$ cat src/rtl/pc_fetch_unit.sv
// Program counter and instruction-fetch sequencer for the unpipelined core.
// Fetches over a req/ack imem handshake, holds the instruction for execute, then applies PC_src.
module pc_fetch_unit #(
    parameter logic [31:0] RESET_PC      = 32'h0000_0000,
    parameter logic [31:0] TRAP_VEC      = 32'h0000_0100,
    parameter int unsigned FETCH_TIMEOUT = 16
) (
    input  logic        clk,
    input  logic        rst,
    output logic        imem_req,
    output logic [31:0] imem_addr,
    input  logic        imem_ack,
    input  logic [31:0] imem_rdata,
    output logic [31:0] instr_out,
    output logic        instr_valid,
    input  logic        exec_done,
    input  logic        pc_src,
    input  logic [31:0] rs1_data,
    output logic [31:0] pc,
    output logic [31:0] pc_plus4,
    output logic        trap_valid,
    output logic        trap_cause,
    output logic [31:0] trap_tval
);

    localparam int unsigned WCW = (FETCH_TIMEOUT > 2) ? $clog2(FETCH_TIMEOUT) : 1;
    localparam logic [WCW-1:0] WAIT_LAST = WCW'(FETCH_TIMEOUT - 1);
    localparam logic [6:0] OPC_JAL  = 7'b1101111;
    localparam logic [6:0] OPC_JALR = 7'b1100111;
    localparam logic [31:0] NOP     = 32'h0000_0013;

    typedef enum logic [1:0] {
        S_IDLE,
        S_FETCH,
        S_EXEC,
        S_TRAP
    } state_t;

    state_t          r_state;
    logic [31:0]     r_pc;
    logic [31:0]     r_ir;
    logic [WCW-1:0]  r_wait_cnt;
    logic            r_trap_cause;
    logic [31:0]     r_trap_tval;

    logic [31:0]     w_pc_plus4;
    logic [31:0]     w_imm_i;
    logic [31:0]     w_imm_b;
    logic [31:0]     w_imm_j;
    logic [31:0]     w_target;
    logic [31:0]     w_next;
    logic            w_misaligned;

    always_comb begin
        w_pc_plus4 = r_pc + 32'd4;
        w_imm_i    = {{20{r_ir[31]}}, r_ir[31:20]};
        w_imm_b    = {{19{r_ir[31]}}, r_ir[31], r_ir[7], r_ir[30:25], r_ir[11:8], 1'b0};
        w_imm_j    = {{11{r_ir[31]}}, r_ir[31], r_ir[19:12], r_ir[20], r_ir[30:21], 1'b0};
        w_target   = r_pc + w_imm_b;
        if (r_ir[6:0] == OPC_JAL) begin
            w_target = r_pc + w_imm_j;
        end else if (r_ir[6:0] == OPC_JALR) begin
            w_target = (rs1_data + w_imm_i) & ~32'h1;
        end
        w_next       = pc_src ? w_target : w_pc_plus4;
        w_misaligned = |w_next[1:0];
    end

    always_ff @(posedge clk or posedge rst) begin
        if (rst) begin
            r_state      <= S_IDLE;
            r_pc         <= RESET_PC;
            r_ir         <= NOP;
            r_wait_cnt   <= '0;
            r_trap_cause <= 1'b0;
            r_trap_tval  <= '0;
        end else begin
            unique case (r_state)
                S_IDLE: r_state <= S_FETCH;
                S_FETCH: begin
                    // An ack arriving on the final allowed cycle takes priority over the timeout.
                    if (imem_ack) begin
                        r_ir       <= imem_rdata;
                        r_wait_cnt <= '0;
                        r_state    <= S_EXEC;
                    end else if (r_wait_cnt == WAIT_LAST) begin
                        r_trap_cause <= 1'b1;
                        r_trap_tval  <= r_pc;
                        r_pc         <= TRAP_VEC;
                        r_wait_cnt   <= '0;
                        r_state      <= S_TRAP;
                    end else begin
                        r_wait_cnt <= r_wait_cnt + WCW'(1);
                    end
                end
                S_EXEC: begin
                    if (exec_done) begin
                        if (w_misaligned) begin
                            r_trap_cause <= 1'b0;
                            r_trap_tval  <= w_next;
                            r_pc         <= TRAP_VEC;
                            r_state      <= S_TRAP;
                        end else begin
                            r_pc    <= w_next;
                            r_state <= S_FETCH;
                        end
                    end
                end
                S_TRAP: r_state <= S_FETCH;
                default: r_state <= S_IDLE;
            endcase
        end
    end

    assign imem_req    = (r_state == S_FETCH);
    assign imem_addr   = r_pc;
    assign instr_out   = r_ir;
    assign instr_valid = (r_state == S_EXEC);
    assign pc          = r_pc;
    assign pc_plus4    = w_pc_plus4;
    assign trap_valid  = (r_state == S_TRAP);
    assign trap_cause  = r_trap_cause;
    assign trap_tval   = r_trap_tval;

endmodule

$ cat config.mk
export PLATFORM = ihp-sg13g2
export DESIGN_NAME = pc_fetch_unit
export DESIGN_NICKNAME = d
export VERILOG_FILES = /design/src/rtl/pc_fetch_unit.sv
export SDC_FILE = /design/constraint.sdc
export NUM_CORES = 1
export LEC_CHECK = 0
export ABC_CLOCK_PERIOD_IN_PS = 3100
export BUFFER_PORTS_ARGS = -buffer_cell sg13g2_buf_4
export CAP_MARGIN = 30
export CORE_UTILIZATION = 35
export DETAILED_ROUTE_END_ITERATION = 16
export GPL_TIMING_DRIVEN = 0
export PLACE_DENSITY_LB_ADDON = 0.08
export SYNTH_ARGS = -nofsm -noshare
export SYNTH_HDL_FRONTEND = slang
export SYNTH_SLANG_ARGS = --single-unit
export TNS_END_PERCENT = 20
$ cat constraint.sdc
create_clock -name clk -period 3.1 [get_ports clk]
set_input_delay 0.31 -clock clk [delete_from_list [all_inputs] [get_ports clk]]
set_output_delay 0.31 -clock clk [all_outputs]
set_load 0.02 [all_outputs]
## Word level (Yosys, flattened, before mapping)

Index checks and enable logic that the tools add are counted.
W data, S select, Z words.

- Register bits: 103
- Latch bits: 0
- Bits in writable memories: 0
- Bits in read-only memories: 0
- Output and inout bits: 164
- Logic and storage cells: 55
- Memories: 0

- Add/sub/neg operators: 5
- Multipliers: 0
- Div/mod/pow operators: 0
- Magnitude comparators: 0
- Eq/ne operators: 11
- Shifts and indexed selects: 0
- Multiplexer cells: 25
- Bitwise logic cells: 0
- Reduce and logical (&&, ||, !) cells: 8

Operators by type and width:

| operator | count |
|---|---|
| $mux W32 | 11 |
| $pmux W32 S2 | 2 |
| $add A32 B32 Y32 | 3 |
| $add A32 B3 Y32 const B | 1 |
| $eq A7 B7 Y1 const B | 2 |
| $mux W2 | 4 |
| $mux W4 | 2 |
| $ne A2 B1 Y1 const B | 3 |
| $pmux W2 S3 | 1 |
| $reduce_and A5 Y1 | 1 |
| $add A4 B1 Y4 const B | 1 |
| $eq A2 B2 Y1 const B | 2 |
| $eq A4 B4 Y1 const B | 1 |
| $mux W1 | 4 |
| $reduce_and A2 Y1 | 2 |
| $reduce_and A4 Y1 | 1 |
| $reduce_or A2 Y1 | 2 |
| $ne A3 B1 Y1 const B | 1 |
| $eq A2 B1 Y1 const B | 1 |
| $logic_not A2 Y1 | 1 |
| $ne A2 B2 Y1 const B | 1 |
| $pmux W1 S2 | 1 |
| $reduce_bool A2 Y1 | 1 |

## Depth between registers and ports, before layout

Gate-level depths: netlist of run 1.

- Word-level depth: 8
- Depth in mapped cells: 15

## Worst setup path after synthesis of run 1

No wires, ideal clock.

- Path type: flip-flop to flip-flop
- Start point: register r_pc[4] (netlist: imem_addr[4])
- End point: register r_pc[31] (netlist: imem_addr[31])
- Setup time: 0.120 ns
- Data arrival time: 1.952 ns
- Data required time: 2.980 ns
- Setup slack: 1.028 ns
- Stages on the path, launching flop included: 13
- Path buffers: 1
- Cell sequence: dfrbpq_1 buf_4 nand3_1 nor4_2 nand3_1 or2_1 nor4_2 nand4_1 xnor2_1 a22oi_1 nand4_1 a22oi_1 nand2_1

- Elaborated cells between the ends (all ways): 9

RTL lines:

| element | line | source |
|---|---|---|
| start: declaration | 40 | `logic [31:0] r_pc;` |
| start signal: assignment | 104 | `r_pc <= w_next;` |
| $add A32 B3 Y32 | 55 | `w_pc_plus4 = r_pc + 32'd4;` |
| named net pc_plus4[31] | 20 | `output logic [31:0] pc_plus4,` |
| $mux W32 | 65 | `w_next = pc_src ? w_target : w_pc_plus4;` |
| $mux W32 | 98 | `if (w_misaligned) begin` |
| $mux W32 | 97 | `if (exec_done) begin` |
| $pmux W32 S2 | 78 | `unique case (r_state)` |

The timed path passes the listed nets, and every way through them passes these cells. The select of a mux whose other input is x is not followed.
A chain may end at the register's enable or synchronous reset.

## Worst setup path in the final report of run 1

- Start point: register r_ir[31] (netlist: instr_out[31])
- End point: register r_pc[19] (netlist: imem_addr[19])

- Word-level cells in the longest chain between the ends: 7
- Elaborated cells between the ends (all ways): 8

Ends and longest elaborated chain:

| element | line | source |
|---|---|---|
| start: declaration | 41 | `logic [31:0] r_ir;` |
| start signal: assignment | 83 | `r_ir <= imem_rdata;` |
| $add A32 B32 Y32, on equally long branches | 59, 63 |  |
| $mux W32 (*) | 62 | `end else if (r_ir[6:0] == OPC_JALR) begin` |
| $mux W32 (*) | 60 | `if (r_ir[6:0] == OPC_JAL) begin` |
| $mux W32 (*) | 65 |  |
| $mux W32 (*) | 98 |  |
| $mux W32 (*) | 97 |  |
| $pmux W32 S2 (*) | 78 |  |

Every way passes the cells marked *; elsewhere a longest branch is shown, timed or not. The select of a mux whose other input is x is not followed.

==> summary.md, run 1 <==
| Metric | Value |
|---|---|
| Initial Util | 0.354 |
| Ys Warns | 1 |
| Post-layout nets | just under 2000 |
| CTS tree | done |
| CTS Buf Count | 17 |
| Post-Layout Inst Area | between 20000 and 25000 um2 |
| Non-Filler Instances | approximately 1900 |
| Vias in the first global route | around 13000 |
| DRT antenna net count | 0 |
| Global-route wire length before repair | just over 100 mm |
| Die area | between 70000 and 80000 um2 |
| Worst path buffer plus inverter count | 12 |
| Top cell type's share of synthesized area | 0.261 |
| Vias | between 10000 and 15000 |
| H-tree level count | 4 |
| Status | finished with violations |
| Predominant post-synthesis flop cell | dfrbpq_1 |
| Hold_sp | imem_rdata[4] |
| Largest cells by area after synthesis | dfrbpq_1, o21ai_1, xnor2_1 |
| Min-Delay Endpoint | instr_out[4] |
| Cells after DPL | 1854 |
| WP data required | 3.27 ns |
| IO Pins | approximately 230 |
| Share of cells above drive strength 1 | 0.155 |
| Crit-path max FO | 8 |
| Min cycle time layout | about 3 ns |
| Max-slew headroom at the worst pin | 0.803 |
| Failing checks | max-fanout violations |
| Worst Setup Slack, final | approximately 0.12 ns |
| Top cells by count, synth | o21ai_1, buf_1, nand2_1 |
| Hpwl dp | just over 60 mm |
| Placed cell areas | about 23000 um2 |
| # DRC | 0 |
| Power per cell area | 469 nW/um2 |
| Worst path max stage delay | 0.25 ns |
| Chip Height | approximately 270 um |
| Hold Worst Slack | approximately 0.15 ns |
| Max-fanout violation count | 1 |
| Finish-stage setup viols | 0 |
| Crit-path cells | buf_2 > buf_4 > buf_2 > buf_4 > buf_2 > buf_4 > buf_2 > buf_2 > buf_1 > buf_2 > buf_2 > buf_2 > a22oi_1 > xnor2_1 > o21ai_1 > o21ai_1 |
| Count leader, synth | o21ai_1 |
| Critical-path top delay cell | dfrbpq_2 |
| Slew @ Worst Pin | approximately 0.49 ns |
| Syn Area/Cell | between 10 and 15 um2 |
| Sequential fraction of the synthesis area | 0.261 |
| Leak Pwr | about 2000 nW |
| Drt total wl | 73.2 mm |
| Setup CP Type | flip-flop to flip-flop |
| Row count | 61 |
| # clock sinks | 101 |
| Clock buffer depth | 2 |
| DRT Pass-1 Iters | 5 |
| Grt ovf | 0 |
| Fillers | about 3500 |
| Setup TNS | 0 ns |
| Post-Synthesis Cells | ~1500 |
| Average wire per standard cell | around 39 um |
| Cell mode on critical path | buf_2 |
| Gr usage total | 0.132 |
| Crit end category | flip-flop |
| Largest net degree at the start of global routing | 17 |
| Top Family by Delay on Critical Path | buffers and inverters |
| Violation count after the first detailed-routing iteration | ~1000 |
| Core ar. | 53600 um2 |
| Instance count on the critical path | 16 |
| Achievable clock frequency | between 300 and 400 MHz |
| Final hold viol count | 0 |
| Final period util | 0.960 |
| Yosys reg bits | between 100 and 150 |
| Clk root buf | buf_8 |
| Worst skew pair latency | approximately 0.32 ns |
| GPL Wtd Cong | between 0.5 and 0.6 |
| Yosys cell types | 34 |
| Worst-path clk slew | 0.03 ns |
| Tap Cells | 0 |
| Critical R2R Capture | imem_addr[19] |
| Top cell type by total area after synthesis | dfrbpq_1 |
| ANT cells | 0 |
| Arr. time, crit path | between 3 and 4 ns |
| VDD IR max | roughly 0.0085 V |
| Cell area after synthesis | 19000 um2 |
| Setup WS pre-CTS | -0.857 ns |
| Reg2reg start | instr_out[31] |
| RSZ-0062 raised after global routing | false |
| Final Max Tran Viols | 0 |
| Crit path launch type | flip-flop |
| Die W | around 270 um |
| Hold depth | 2 |
| FF-to-FF setup slack | between 0.1 and 0.15 ns |
| Via/cell ratio | 6.77 |
| Initial antenna violation count | 0 |
| IO buf count | approximately 210 |
| R2R cell count | 16 |
| Hold Path Class | input port to flip-flop |
| Final setup skew | 0.0241 ns |
| Max-cap violations | 0 |
| Area grow syn2layout | 25.4% |
## state kept, by name, indices dropped and copies added (netlist names)
register and flops:
r_wait_cnt 4, instr_out 32, trap_tval 32, trap_cause 1, r_state 2, imem_addr 30
## cell usage in the layout, fill, tap and decap left out
cell / instances
buf_8: 5
dfrbpq_1: 100
nand3b_1: 10
inv_1: 69
nand3_1: 70
nor3_1: 45
a221oi_1: 40
a21oi_2: 1
or3_1: 9
nand2_1: 151
buf_16: 16
dfrbpq_2: 1
and4_1: 12
mux2_1: 49
or2_1: 29
xor2_1: 32
a21o_1: 24
nor2_2: 6
xnor2_1: 93
and2_1: 45
or4_1: 7
nor2_1: 128
nand2_2: 1
nor4_2: 6
a21oi_1: 80
nor3_2: 2
o21ai_1: 162
buf_4: 221
nand2b_1: 28
and3_1: 16
a22oi_1: 67
nor4_1: 28
nand4_1: 23
nor2b_1: 13
tielo: 6
buf_2: 34
buf_1: 263
## cells by family after synthesis
logic type / Yosys count / share of synthesized area
simple gates: 629 / 0.295
compound gates: 374 / 0.201
buf+inv: 252 / 0.100
xor+xnor: 125 / 0.0956
flops: 101 / 0.261
mux: 49 / 0.0468
other cells: 1 / 0.000382
## worst max path at each step
stage	start	end	slack [ns]
2_1_floorplan	rst	imem_addr[10]	0.84
3_3_place_gp	rst	r_wait_cnt[2]	-0.22
3_5_place_dp	instr_out[31]	imem_addr[23]	-0.86
4_1_cts	imem_addr[3]	pc_plus4[31]	-0.06
5_1_grt	instr_out[30]	trap_tval[21]	0.004
6_report	instr_out[31]	imem_addr[19]	0.12
## area by class of cell
cell class,count,area (um2),share of cell area
tie cells,6,43.5,0.00183
repair buffers,329,3940,0.166
clock buffers,17,749,0.0315
clock inverters,11,59.9,0.00252
plain buffers,193,1580,0.0664
inverters,58,316,0.0133
flip-flops and latches,101,4950,0.208
multi-input cells,1177,12200,0.511
## power breakdown
part | internal (mW) | total (mW) | switching (mW)
registers | 2.52 | 2.87 | 0.345
logic | 2.84 | 7.03 | 4.19
clock network | 0.786 | 1.27 | 0.481
## metal layers
layer	GRT usage	vias to the layer above	wire [um]
Metal1	-	6080	-
Metal5	0.00296	-	666
Metal3	0.224	656	34600
Metal2	0.290	6028	32100
Metal4	0.0166	45	5870
## metrics by stage
step                      total power [mW]  utilization
after floorplan                       7.01            -
after global placement                9.47        0.411
after detailed placement              9.76        0.426
after CTS                             11.1        0.442
after global routing                  11.8        0.444
final                                 11.2        0.444
## repair_timing
| item | in CTS | in global routing |
|---|---|---|
| resized for setup | 12 | 8 |
| endpoints found under the setup margin | 42 | 33 |
| hold buffers | 0 | 0 |
| endpoints found under the hold margin | 0 | 0 |
| setup buffers | 1 | 10 |
| pin swaps | 2 | 8 |
(Power assumes the default switching activity.)
==> inputs of run 2 (changes only) <==
--- a/config.mk
+++ b/config.mk
@@ -5,7 +5,7 @@
 export SDC_FILE = /design/constraint.sdc
 export NUM_CORES = 1
 export LEC_CHECK = 0
-export ABC_CLOCK_PERIOD_IN_PS = 3100
+export ABC_CLOCK_PERIOD_IN_PS = 2550
 export BUFFER_PORTS_ARGS = -buffer_cell sg13g2_buf_4
 export CAP_MARGIN = 30
 export CORE_UTILIZATION = 35
@@ -15,4 +15,4 @@
 export SYNTH_ARGS = -nofsm -noshare
 export SYNTH_HDL_FRONTEND = slang
 export SYNTH_SLANG_ARGS = --single-unit
-export TNS_END_PERCENT = 20
+export TNS_END_PERCENT = 30
==> constraint.sdc (replaced) <==
create_clock -name clk -period 2.55 [get_ports clk]
set_input_delay 0.1275 -clock clk [delete_from_list [all_inputs] [get_ports clk]]
set_output_delay 0.1275 -clock clk [all_outputs]
set_load 0.02 [all_outputs]
==> run 2 against run 1 <==
The flow finishes with violations (max-fanout violations, negative setup slack). Core utilization grew 3.4 points. Final area rose by 7.6%. Register-to-register slack worse by 0.13 ns. Critical path depth grew 1. Total power up 29%. Global-route usage increased by 0.13 points. Sequential share of layout area decreased by 1.4 points. Via count up 3.4%. Clock skew is 0.0025 ns lower. Critical path type unchanged. Largest power group unchanged. Highest routed layer unchanged.
==> summary.md, run 2 (same netlist as run 1, synthesis figures left out) <==
| Metric | Value |
|---|---|
| IO buf count | 207 (unchanged) |
| Crit end category | flip-flop |
| Global-route wire length before repair | 105 mm (+1.2%) |
| Hpwl dp | 60.5 mm (unchanged) |
| Row count | 61 (unchanged) |
| Commonest non-fill, non-tap cell in the layout | buf_1 |
| RSZ-0062 raised after global routing | true |
| Metal3 usage | 0.224 (about the same) |
| Critical-path top delay cell | or4_1 |
| Largest net degree at the start of global routing | 17 (unchanged) |
| Setup CP Type | flip-flop to flip-flop |
| Core ar. | 53600 um2 (unchanged) |
| Failing checks | max-fanout violations, negative setup slack |
| Switching pwr | 6.32 mW (+26%) |
| Worst path buffer plus inverter count | 6 (-6) |
| Grt ovf | 0 (unchanged) |
| CTS tree | done |
| Gr usage total | 0.133 (+0.00132) |
| Final setup skew | 0.0216 ns (-0.00247 ns) |
| Drt total wl | 74.9 mm (+2.3%) |
| Finish-stage setup viols | 3 (+3) |
| Achievable clock frequency | 391 MHz (+16%) |
| WP data required | 2.68 ns (-0.59 ns) |
| Vias | 13200 (+3.4%) |
| Worst path max stage delay | 0.23 ns (-0.02 ns) |
| CTS Buf Count | 17 (unchanged) |
| Status | finished with violations |
| Most frequent cells in the layout | buf_1, buf_4, o21ai_1 |
| Clock buffer depth | 2 (unchanged) |
| Area grow syn2layout | 34.9% |
| GPL Wtd Cong | 0.531 (unchanged) |
| Worst Setup Slack, final | -0.00628 ns (-0.129 ns) |
| Final hold viol count | 0 (unchanged) |
| Cell mode on critical path | a221oi_1 |
| Worst-path clk slew | 0.03 ns (about the same) |
| Post-layout nets | 2066 (+5.8%) |
| Share of cells above drive strength 1 | 0.190 (+0.0351) |
| Violation count after the first detailed-routing iteration | 1008 (-1.2%) |
| Placed cell areas | 22800 um2 (unchanged) |
| Register share of total power | 0.244 (-0.013) |
| Non-Filler Instances | 2006 (+6.0%) |
| Max-fanout violation count | 1 (unchanged) |
| Sw Share | 0.439 (-0.0104) |
| Post-Layout Inst Area | 25600 um2 (+7.6%) |
| # DRC | 0 (unchanged) |
| Min cycle time layout | 2.56 ns (-0.421 ns) |
| # clock sinks | 101 (unchanged) |
| Cells after DPL | 1854 (unchanged) |
| Arr. time, crit path | 2.68 ns (-0.46 ns) |
| Average wire per standard cell | 37.3 um (-3.5%) |
| Max-cap violations | 0 (unchanged) |
| DRT antenna net count | 0 (unchanged) |
| Metal2 usage | 0.298 (+0.00786) |
| H-tree level count | 4 (unchanged) |
| Grt Metal4 use | 0.0148 (-0.00180) |
| Top Family by Delay on Critical Path | compound AO/OA/AOI/OAI gates |
| DRT Pass-1 Iters | 4 (-1) |
| Via/cell ratio | 6.60 (-2.5%) |
| Hold Path Class | input port to flip-flop |
| Die area | 71800 um2 (unchanged) |
| Final Max Tran Viols | 0 (unchanged) |
| VDD IR max | 0.0104 V (+22%) |
| Chip Height | 268 um (unchanged) |
| Leak Pwr | 1890 nW (-4.1%) |
| Final period util | 1.00 (+0.0421) |
| Initial Util | 0.354 (unchanged) |
| Clk root buf | buf_8 |
| Initial antenna violation count | 0 (unchanged) |
| Tap Cells | 0 (unchanged) |
| ANT cells | 0 (unchanged) |
| Vias in the first global route | 12800 (+1.9%) |
| Crit-path cells | buf_4 > buf_8 > nor2_1 > or4_1 > o21ai_1 > buf_2 > and3_1 > a221oi_1 > buf_2 > a221oi_1 > buf_4 > buf_8 > or3_1 > a21oi_1 > a221oi_1 > xnor2_1 > o21ai_1 |
| Die W | 268 um (unchanged) |
| Slew @ Worst Pin | 0.440 ns (-0.0543 ns) |
| Worst skew pair latency | 0.32 ns (about the same) |
| Power per cell area | 562 nW/um2 (+20%) |
| IO Pins | 233 (unchanged) |
| Clk pwr share | 0.107 (-0.007) |
| Combinational share of power | 0.649 (+0.020) |
| Power Total | 14.4 mW (+29%) |
| Internal cell power | 8.07 mW (+31%) |
| Crit-path max FO | 8 (unchanged) |
| Max-slew headroom at the worst pin | 0.825 (+0.0217) |
| Grt peak-use layer | Metal2 |
| Crit path launch type | flip-flop |
[run 2: changes by cell type in the layout (fill, tap and decap cells not counted), moves of 6 or more]
cell / delta
buf_1: +38
dlygate4sd3_1: +32
buf_2: +16
buf_8: +16
dfrbpq_1: -15
dfrbpq_2: +15
nor2_1: -9
nor2_2: +9
buf_4: +8
nor4_1: -6
nor4_2: +6
[run 2: worst reg2reg max path, delay by kind of cell (launching register included)]
kind / cells / stage delay, ns
XOR/XNOR: 1 / 0.15
AO/OA/AOI/OAI: 6 / 0.84
buffers and inverters: 6 / 0.72
flip-flops: 1 / 0.18
AND/OR/NAND/NOR: 4 / 0.50
[run 2: timing repair]
item,in CTS,in global routing
gates resized for setup,66,90
pin swaps,28,66
setup buffers,24,75
hold buffers,32,0
hold endpoints to repair,32,0
setup endpoints to repair,64,64
[run 2: layout make-up]
| type | count | area, um2 |
|---|---|---|
| fill | 3394 | 28000 |
| multi-input combinational | 1177 | 12300 |
| timing repair buffer | 449 | 5570 |
| sequential | 101 | 4980 |
| buffer | 187 | 1570 |
| clock buffer | 17 | 749 |
| inverter | 58 | 323 |
| clock inverter | 11 | 59.9 |
| tie | 6 | 43.5 |
[run 2: per-layer routing]
layer,routed length [um],vias up
Metal4,5560,45
Metal1,-,6311
Metal2,33900,6213
Metal5,623,-
Metal3,34800,676
[run 2: path summary, 6_finish.rpt]
check                                  start       endpoint  slack (ns)  cells past startpoint
worst min register to register  trap_tval[0]   trap_tval[0]        0.28                      1
worst max-delay path            imem_addr[9]  imem_addr[21]      -0.006                     17
max in group asynchronous                rst  instr_out[25]        1.23                      7
worst min-delay path               exec_done     r_state[0]        0.04                      3
worst max register to register  imem_addr[9]  imem_addr[21]      -0.006                     17
min in group asynchronous                rst   trap_tval[7]        0.46                      4
[run 2: power groups by stage]
stage	Sequential (mW)	Clock (mW)	Combinational [mW]
floorplan	3.68	0	4.84
global placement	3.51	0	8.00
detailed placement	3.51	0	8.36
CTS	3.51	1.56	8.63
global route	3.59	1.63	9.99
finish	3.52	1.54	9.33
[run 2: per-stage QoR]
stage / TNS [ns] / setup WS (ns) / utilization / hold WS, ns
finish: -0.0130 / -0.00628 / 0.478 / 0.0419
CTS: -0.105 / -0.0260 / 0.459 / 0.0110
floorplan: 0 / 0.476 / - / 0.209
detailed placement: -44.14 / -1.41 / 0.426 / 0.271
global placement: -54.36 / -0.592 / 0.411 / 0.273
global route: -2.48 / -0.138 / 0.478 / 0.0243
